### config.mk
export PLATFORM = asap7
export DESIGN_NAME = clk_rst_sequencer
export DESIGN_NICKNAME = d
export VERILOG_FILES = /design/src/rtl/clk_rst_sequencer.sv
export SDC_FILE = /design/constraint.sdc
export NUM_CORES = 1
export LEC_CHECK = 0
export ABC_AREA = 1
export BUFFER_PORTS_ARGS = -buffer_cell BUFx2_ASAP7_75t_R
export CAP_MARGIN = 20
export CORE_ASPECT_RATIO = 0.6
export CORE_MARGIN = 0.5
export CORE_UTILIZATION = 50
export CORNER = BC
export DETAILED_ROUTE_END_ITERATION = 16
export PLACE_DENSITY = 0.73
export SKIP_CTS_REPAIR_TIMING = 1
export SYNTH_ARGS = -nofsm -noshare
export SYNTH_HDL_FRONTEND = slang
export SYNTH_SLANG_ARGS = --single-unit
export TNS_END_PERCENT = 1
### constraint.sdc
# times in ps, capacitances in fF
create_clock -name ext_clk -period 260 [get_ports ext_clk]
set_clock_uncertainty 10 [all_clocks]
set_input_delay 39 -clock ext_clk [delete_from_list [all_inputs] [get_ports ext_clk]]
set_output_delay 39 -clock ext_clk [all_outputs]
set_load 2 [all_outputs]
### src/rtl/clk_rst_sequencer.sv
// clk_rst_sequencer: PLL reset pulse, lock qualification and ordered
// release of domain resets, with lock supervision and restart.
module clk_rst_sequencer #(
    parameter int N_DOM        = 4,
    parameter int LOCK_STABLE  = 1024,
    parameter int STEP_GAP     = 16,
    parameter int PLL_RST_LEN  = 8,
    parameter int LOCK_TIMEOUT = 65536
) (
    input  logic             ext_clk,
    input  logic             ext_rst,
    input  logic             pll_locked,
    input  logic             sw_restart,
    output logic             pll_areset,
    output logic [N_DOM-1:0] dom_rst,
    output logic             seq_done,
    output logic             lock_fault,
    output logic [7:0]       relock_cnt
);

    typedef enum logic [2:0] {
        PLL_RST,
        WAIT_LOCK,
        STABLE,
        RELEASE,
        RUN
    } state_t;

    localparam logic [31:0] RST_LAST = 32'(PLL_RST_LEN - 1);
    localparam logic [31:0] TO_LAST  = 32'(LOCK_TIMEOUT - 1);
    localparam logic [31:0] STB_LAST = 32'(LOCK_STABLE - 1);
    localparam logic [31:0] GAP_LAST = 32'(STEP_GAP - 1);

    state_t           state, state_nxt;
    logic [31:0]      cnt, cnt_nxt;
    logic             areset_nxt;
    logic [N_DOM-1:0] dom_nxt;
    logic [N_DOM-1:0] dom_shift;
    logic             done_nxt;
    logic             fault_nxt;
    logic [7:0]       relock_nxt;
    logic [7:0]       relock_inc;
    logic             go_pll;
    logic             sync1;
    logic             locked_s;

    // Releasing one more domain is a left shift: bit 0 clears first.
    assign dom_shift  = dom_rst << 1;
    assign relock_inc = (relock_cnt == 8'hFF) ? relock_cnt
                                              : relock_cnt + 8'd1;

    // Lock is meaningless while the PLL is held in reset, so the
    // synchronizer is flushed whenever pll_areset is high next cycle.
    always_ff @(posedge ext_clk) begin
        if (ext_rst || areset_nxt) begin
            sync1    <= 1'b0;
            locked_s <= 1'b0;
        end else begin
            sync1    <= pll_locked;
            locked_s <= sync1;
        end
    end

    // State register and registered outputs.
    always_ff @(posedge ext_clk) begin
        if (ext_rst) begin
            state      <= PLL_RST;
            cnt        <= '0;
            pll_areset <= 1'b1;
            dom_rst    <= '1;
            seq_done   <= 1'b0;
            lock_fault <= 1'b0;
            relock_cnt <= '0;
        end else begin
            state      <= state_nxt;
            cnt        <= cnt_nxt;
            pll_areset <= areset_nxt;
            dom_rst    <= dom_nxt;
            seq_done   <= done_nxt;
            lock_fault <= fault_nxt;
            relock_cnt <= relock_nxt;
        end
    end

    // Next state and next output values.
    always_comb begin
        state_nxt  = state;
        cnt_nxt    = cnt + 32'd1;
        areset_nxt = pll_areset;
        dom_nxt    = dom_rst;
        done_nxt   = seq_done;
        fault_nxt  = lock_fault;
        relock_nxt = relock_cnt;
        go_pll     = 1'b0;
        unique case (state)
            PLL_RST: begin
                if (cnt == RST_LAST) begin
                    state_nxt  = WAIT_LOCK;
                    cnt_nxt    = '0;
                    areset_nxt = 1'b0;
                end
            end
            WAIT_LOCK: begin
                if (sw_restart) begin
                    go_pll = 1'b1;
                end else if (locked_s) begin
                    state_nxt = STABLE;
                    cnt_nxt   = '0;
                end else if (cnt == TO_LAST) begin
                    go_pll     = 1'b1;
                    fault_nxt  = 1'b1;
                    relock_nxt = relock_inc;
                end
            end
            STABLE: begin
                if (sw_restart) begin
                    go_pll = 1'b1;
                end else if (!locked_s) begin
                    state_nxt = WAIT_LOCK;
                    cnt_nxt   = '0;
                end else if (cnt == STB_LAST) begin
                    dom_nxt = dom_shift;
                    cnt_nxt = '0;
                    if (dom_shift == '0) begin
                        state_nxt = RUN;
                        done_nxt  = 1'b1;
                    end else begin
                        state_nxt = RELEASE;
                    end
                end
            end
            RELEASE: begin
                if (!locked_s) begin
                    go_pll     = 1'b1;
                    relock_nxt = relock_inc;
                end else if (sw_restart) begin
                    go_pll = 1'b1;
                end else if (cnt == GAP_LAST) begin
                    dom_nxt = dom_shift;
                    cnt_nxt = '0;
                    if (dom_shift == '0) begin
                        state_nxt = RUN;
                        done_nxt  = 1'b1;
                    end
                end
            end
            RUN: begin
                cnt_nxt = cnt;
                if (!locked_s) begin
                    go_pll     = 1'b1;
                    relock_nxt = relock_inc;
                end else if (sw_restart) begin
                    go_pll = 1'b1;
                end
            end
            default: go_pll = 1'b1;
        endcase
        if (go_pll) begin
            state_nxt  = PLL_RST;
            cnt_nxt    = '0;
            areset_nxt = 1'b1;
            dom_nxt    = '1;
            done_nxt   = 1'b0;
        end
    end

endmodule

# Word-level counts from Yosys, hierarchy flattened

Index checks and enable logic that the tools add are counted.

Equal/unequal tests: 23
$add $sub $neg: 2
Reduce and logical (&&, ||, !) cells: 12
Multiplexer cells: 52
Bitwise logic cells: 2

Operators with widths:

| operator                                               | number |
|---|---|
| two-way mux 32 bit                                     | 9 |
| case mux 32 bit (5 select lines)                       | 1 |
| two-way mux 8 bit                                      | 5 |
| two-way mux 3 bit                                      | 11 |
| adder 32 x 1 -> 32 bit (second input constant)         | 1 |
| equality test 32 x 10 -> 1 bit (second input constant) | 1 |
| equality test 32 x 16 -> 1 bit (second input constant) | 1 |
| equality test 32 x 3 -> 1 bit (second input constant)  | 1 |
| equality test 32 x 4 -> 1 bit (second input constant)  | 1 |
| inequality test 2 bit (second input constant)          | 13 |
| two-way mux 4 bit                                      | 6 |
| case mux 8 bit (2 select lines)                        | 1 |
| two-way mux 1 bit                                      | 15 |
| case mux 3 bit (4 select lines)                        | 1 |
| AND reduction 10 bit                                   | 1 |
| adder 8 x 1 -> 8 bit (second input constant)           | 1 |
| equality test 8 bit (second input constant)            | 1 |
| case mux 4 bit (2 select lines)                        | 1 |
| AND reduction 7 bit                                    | 1 |
| equality test 3 x 2 -> 1 bit (second input constant)   | 2 |
| AND reduction 5 bit                                    | 1 |
| logical NOT 4 bit                                      | 1 |
| case mux 1 bit (4 select lines)                        | 1 |
| AND reduction 4 bit                                    | 1 |
| other kinds (10)                                       | 13 |

Word-level logic and storage cells: 100
Output and inout port bits: 15
Register bits: 52

# Depth between registers and ports, before layout

Gate-level depths: netlist of the first run.

Word-level depth: 7
Gate-level depth with buffers: 11
Gate-level depth less buffers: 11

# Worst setup path after synthesis of the first run

No wires, ideal clock.

Path kind: register to register
Start: register cnt[0]
End: register cnt[22]
Clock period less this slack: 253.4 ps
Path slack: 6.6 ps
Required time: 234.7 ps
Arrival: 228.1 ps
Stages on the path, launching flop included: 10
Library setup time: 15.3 ps
Cells stage by stage: DFFHQNx1 > NOR2x2 > NAND2x2 > NOR2x2 > NAND3x2 > NOR2x2 > AOI21x1 > OAI21x1 > BUFx12f > NOR2x2

Word-level cells in the longest chain between the ends: 6
Elaborated cells between the ends (all ways): 20

Ends and longest elaborated chain:

| item                                                           | line | RTL |
|---|---|---|
| from (decl)                                                    | 35   | `logic [31:0] cnt, cnt_nxt;` |
| from (signal assigned)                                         | 76   | `cnt <= cnt_nxt;` |
| branches (longest 6 deep; another with adder 32 x 1 -> 32 bit) | -    |  |

Parallel ways; which one is timed is not known.
A chain may end at the register's enable or synchronous reset.

# Worst setup path in the final report of the first run

Start: register cnt[23]
End: register cnt[31]

The elaborated chain is that of the path after synthesis.

==> impl_metrics.ini, run 1 <==
[timing]
rsz0062_at_grt = false
fin_setup_tns_ps = 0
relSlewSlack_pct = 80.2
drv_slew = 0
tightest_slew_ps = 63.3
clock.fmax_mhz = 4060
setup_viol = 0
hold_viol = 0
finalCriticalPeriod_ps = 247
min_period_over_period_pct = 94.8

[clock_tree]
ctsHtreeMaxLevel = 2
root_buffer = BUFx4
clk_pin_slew_worst_paths_ps = 23
cts_made_buffers = 5
cts.sinks = 52
clk_latency_ps = 45
clk_path_buf_depth = 2
cts_tree = built

[min_path]
holdPathStages = 4
hold_start = pll_locked
holdPathEnd = sync1
worst_hold_path_type = input pin to flip-flop

[yosys]
synth-compound-area-share_pct = 12.3
synth_warnings = 1
synth_fa_ha_area_share_pct = 0
ys_types = 31
synth_most_common_cell = NAND2x1
yosys-top-cells-area = DFFHQNx1 29%, NAND2x1 12%, NOR2x2 10%
ys.flop_type = DFFHQNx1
ys_top_cells_by_count = 72 x NAND2x1, 55 x INVx1, 52 x DFFHQNx1
ys_seq_area_share_pct = 28.7
yosysTopAreaCell = DFFHQNx1
async_reset_ff_share_pct = 0
synth_area_per_cell_um2 = 0.127
synth_comb_area_leader = simple AND/OR/NAND/NOR gates
synthXorXnorAreaFrac_pct = 6.08
syn-num-nets = 421
syn_area_um2 = 52.8
synth_seq_cells = 52
syn-instance-count = 417
synth-simple-area-share_pct = 45.3
synth_top_cell_area_share_pct = 28.7

[setup_path]
cp-end-kind = flip-flop
timing.rr.end = cnt[31]
worstPathRequired_ps = 286
critPathKind = flip-flop to flip-flop
startpoint_type = flip-flop
worstPathArrival_ps = 272
crit_fanout = 16
r2r_start = cnt[23]
worst-r2r-cell-count = 10
r2r_slack_ps = 13

[global_route]
grt.total_usage_pct = 8.23
grt_pass1_wl_mm = 1.33
grt_pass1_vias = 2844
grt_start_max_net_pins = 17
gr-total-overflow = 0

[power]
power_density_mw_per_mm2 = 11600
max-vdd-ir-drop_uv = 4420
p_leak_uw = 0.0374

[floorplanning]
die_w_um = 14.3
io_pins = 19
fp.dieH_um = 8.96
coreArea_um2 = 103
initial_core_util_pct = 51.2
design.die.area_um2 = 128
row_count = 29

[place]
place.gp.congestion = 0.610
io_buffers = 18
place_area_um2 = 56.2
place_hpwl_um = 664

[routing]
drt_wl_total_um = 795
wl_per_cell_um = 1.55
num_vias = 3226
drc = 0
first_iter_violations = 24
drt-vias-per-instance = 6.28
first_pass_iters = 3
ant_nets = 0

[finish]
nFillCells = 530
multi_input_area_um2 = 33.6
stdcell_area_um2 = 57.6
fin_nets = 459
ff_latch_area_um2 = 15.2
drive_gt1_share_pct = 30.0
diodes = 0
area_growth_pct = 9.09

[flow_run]
drv_cap = 0

[status]
status = finished clean
metrics by stage:
stage,hold WS [ps],power [µW],worst slack [ps],instances,util (%)
3_5_place_dp,22.9,454,16.4,504,54.5
6_report,6.22,669,13.5,514,55.8
5_1_grt,5.49,685,0.872,514,55.8
3_3_place_gp,22.7,453,19.5,504,54.5
4_1_cts,-6.29,673,16.0,512,55.7
2_1_floorplan,22.7,451,6.61,417,-
metal layers:
layer | global-route usage, % | vias up | routed length [µm]
M1 | - | 1366 | -
M2 | 24.7 | 1723 | 426
M3 | 11.7 | 121 | 292
M4 | 2.04 | 16 | 64
M5 | 1.81 | 0 | 11
M6 | 0 | 0 | 0
M7 | 0 | - | 0
power breakdown:
part / internal [µW] / switching [µW]
combinational: 40.6 / 80.9
sequential: 310 / 9.46
clock: 125 / 102
final cells by class:
| class | count | share of cell area [%] |
|---|---|---|
| timing repair buffer | 40 | 5.77 |
| clock inverter | 1 | 0.127 |
| inverter | 57 | 4.46 |
| sequential | 52 | 26.3 |
| clock buffer | 7 | 2.05 |
| tap | 58 | 2.94 |
| multi-input combinational | 299 | 58.3 |
logic make-up (layout without fill, tap and decap cells):
family	after synthesis	count (layout)
DFF	52	52
AOI/OAI and AO/OA	59	59
buffers and inverters	66	105
xor gates and xnor gates	20	20
and+or+nand+nor	220	220
layout by cell type, fill, tap and decap left out, types with 8 or more instances in the layout:
master and instances:
NAND2x1 72, BUFx2 20, XNOR2x2 8, DFFHQNx1 52
OAI21x1 23, INVx1 55, NOR2x2 37, NAND3x1 13
AO21x1 11, AOI21x1 18, NOR3x1 8, AND2x2 9
XOR2x2 12, NOR2x1 50, BUFx3 18, AND3x1 9
sequential cells by signal, indices dropped and copies added (netlist names):
name        cells
sync1           1
pll_areset      1
relock_cnt      8
dom_rst         4
locked_s        1
state           3
lock_fault      1
cnt            32
seq_done        1
critical path: stages (launching register included):
cell and delay [ps]:
DFFHQNx1 51, NAND2x1 19, NOR2x1 15, NAND2x1 16, NOR2x2 17, INVx1 17
OAI21x1 9, NAND2x1 18, OAI21x1 16, BUFx6f 28, NOR3x1 12
worst max-delay path by stage:
stage,from,endpoint,slack (ps),cells past startpoint
global placement,cnt[21],cnt[30],20,10
CTS,cnt[23],cnt[31],16,10
global route,cnt[29],cnt[31],0.9,10
detailed placement,cnt[23],cnt[25],16,10
floorplan,cnt[0],cnt[22],7,9
finish,cnt[23],cnt[31],13,10
(Power assumes the default switching activity.)
==> inputs of run 2 (changes only) <==
--- a/config.mk
+++ b/config.mk
@@ -10,10 +10,10 @@
 export CAP_MARGIN = 20
 export CORE_ASPECT_RATIO = 0.6
 export CORE_MARGIN = 0.5
-export CORE_UTILIZATION = 50
+export CORE_UTILIZATION = 38
 export CORNER = BC
 export DETAILED_ROUTE_END_ITERATION = 16
-export PLACE_DENSITY = 0.73
+export PLACE_DENSITY = 0.59
 export SKIP_CTS_REPAIR_TIMING = 1
 export SYNTH_ARGS = -nofsm -noshare
 export SYNTH_HDL_FRONTEND = slang
==> impl_metrics.ini, run 2 (synthesized netlist as in run 1, its figures left out) <==
[finish]
largest_reg_flops = 32
multi_input_area_um2 = 33.6
nFillCells = 676
layout.cells.most_common = NAND2x1
largestRegisters = cnt x32, relock_cnt x8, dom_rst x4
fin_util_pct = 42.4
stdcell_area_um2 = 57.3
drive_gt1_share_pct = 29.6
fin_nets = 455
regMostFlops = cnt
diodes = 0
layout_common_cells = 72 x NAND2x1, 55 x INVx1, 51 x DFFHQNx1, 50 x NOR2x1, 37 x NOR2x2
area_growth_pct = 8.56
ff_latch_area_um2 = 15.2

[timing]
relSlewSlack_pct = 79.8
tightest_slew_ps = 64.6
drv_slew = 0
min_period_over_period_pct = 96.2
clock.fmax_mhz = 4000
setup_viol = 0
finalCriticalPeriod_ps = 250
rsz0062_at_grt = false
hold_viol = 0
fin_setup_tns_ps = 0

[clock_tree]
ctsHtreeMaxLevel = 2
cts.sinks = 52
clk_path_buf_depth = 2
clk_pin_slew_worst_paths_ps = 23
cts_made_buffers = 5
cts_tree = built
clk_latency_ps = 45
root_buffer = BUFx4

[routing]
drt-vias-per-instance = 6.28
ant_nets = 0
routed.top_layer = M5
drc = 0
wl_m3_um = 315
first_pass_iters = 4
wl_m4_um = 49
first_iter_violations = 51
drt_wl_total_um = 827
wl_per_cell_um = 1.60
wl_m2_um = 449
num_vias = 3251

[flow_run]
drv_cap = 0

[setup_path]
cp_slowest_cell = DFFHQNx1
worst-r2r-cell-count = 10
r2r_slack_ps = 10
timing.rr.end = cnt[31]
r2r_start = cnt[24]
cpMostUsedCell = NAND2x1
worstPathArrival_ps = 274
startpoint_type = flip-flop
critPathKind = flip-flop to flip-flop
crit_fanout = 16
worstPathRequired_ps = 284
crit_path_cell_trace = NAND2x1 -> NOR2x1 -> NAND2x1 -> NOR2x2 -> INVx1 -> OAI21x1 -> NAND2x1 -> OAI21x1 -> BUFx6f -> NOR3x1
cp-end-kind = flip-flop
critical-path-max-stage-delay_ps = 51
crit_path_start = cnt[24]

[floorplanning]
fp.dieH_um = 10.1
io_pins = 19
coreArea_um2 = 135
design.die.area_um2 = 164
die_w_um = 16.2
initial_core_util_pct = 39.0
row_count = 33

[power]
internal_power_uw = 449
power_frac_comb_pct = 17.9
p_seq_share_pct = 50.3
switching_share_pct = 30.1
power_density_mw_per_mm2 = 11200
p_leak_uw = 0.0369
clkPwrFrac_pct = 31.9
p_switching_uw = 193
max-vdd-ir-drop_uv = 5030

[global_route]
grt_start_max_net_pins = 17
gr-total-overflow = 0
grt_pass1_wl_mm = 1.38
grt_pass1_vias = 2973
grt.total_usage_pct = 6.59

[status]
status = finished clean

[place]
place_hpwl_um = 685
io_buffers = 18
place.gp.congestion = 0.575
place_area_um2 = 56.0

[min_path]
worst_hold_path_type = input pin to flip-flop
holdPathEnd = sync1
holdPathStages = 4
hold_start = pll_locked
-- run 2: worst max path at each step --
stage                    to
floorplan           cnt[22]
global placement    cnt[27]
detailed placement  cnt[27]
CTS                 cnt[31]
global route        cnt[20]
finish              cnt[31]
-- run 2: worst max-delay path: cells and delay by family (launching register included) --
kind	cells	cell delay, ps
DFF	1	51
AOI/OAI and AO/OA	2	23
and+or+nand+nor	6	99
buffers and inverters	2	44
-- run 2: metrics by stage --
| step | hold WS (ps) | worst slack [ps] | instances | total power (µW) |
|---|---|---|---|---|
| 6_report | 5.99 | 9.80 | 518 | 642 |
| 2_1_floorplan | 22.7 | 6.61 | 417 | 451 |
| 5_1_grt | 4.83 | 0.0455 | 518 | 659 |
| 4_1_cts | -6.80 | 11.0 | 515 | 647 |
| 3_3_place_gp | 23.1 | 11.6 | 507 | 450 |
| 3_5_place_dp | 23.2 | 12.5 | 507 | 450 |
-- run 2: layout make-up --
type                    instances  area share (%)
clock buffers                   7            1.70
clock inverters                 1           0.178
inverters                      57            4.48
multi-input cells             299            58.6
flip-flops and latches         52            26.5
well taps                      66            3.36
repair buffers                 36            5.19
-- run 2: power by group through the flow --
stage | combinational, µW | sequential (µW) | clock, µW
floorplan | 119 | 333 | 0
global placement | 114 | 335 | 0
finish | 115 | 323 | 204
detailed placement | 114 | 335 | 0
CTS | 115 | 323 | 209
global route | 119 | 323 | 217
-- run 2: metal layers --
layer / up-vias / track usage, %
M1: 1358 / -
M2: 1760 / 19.1
M3: 117 / 10.2
M4: 16 / 1.70
M5: 0 / 1.28
M6: 0 / 0
M7: - / 0
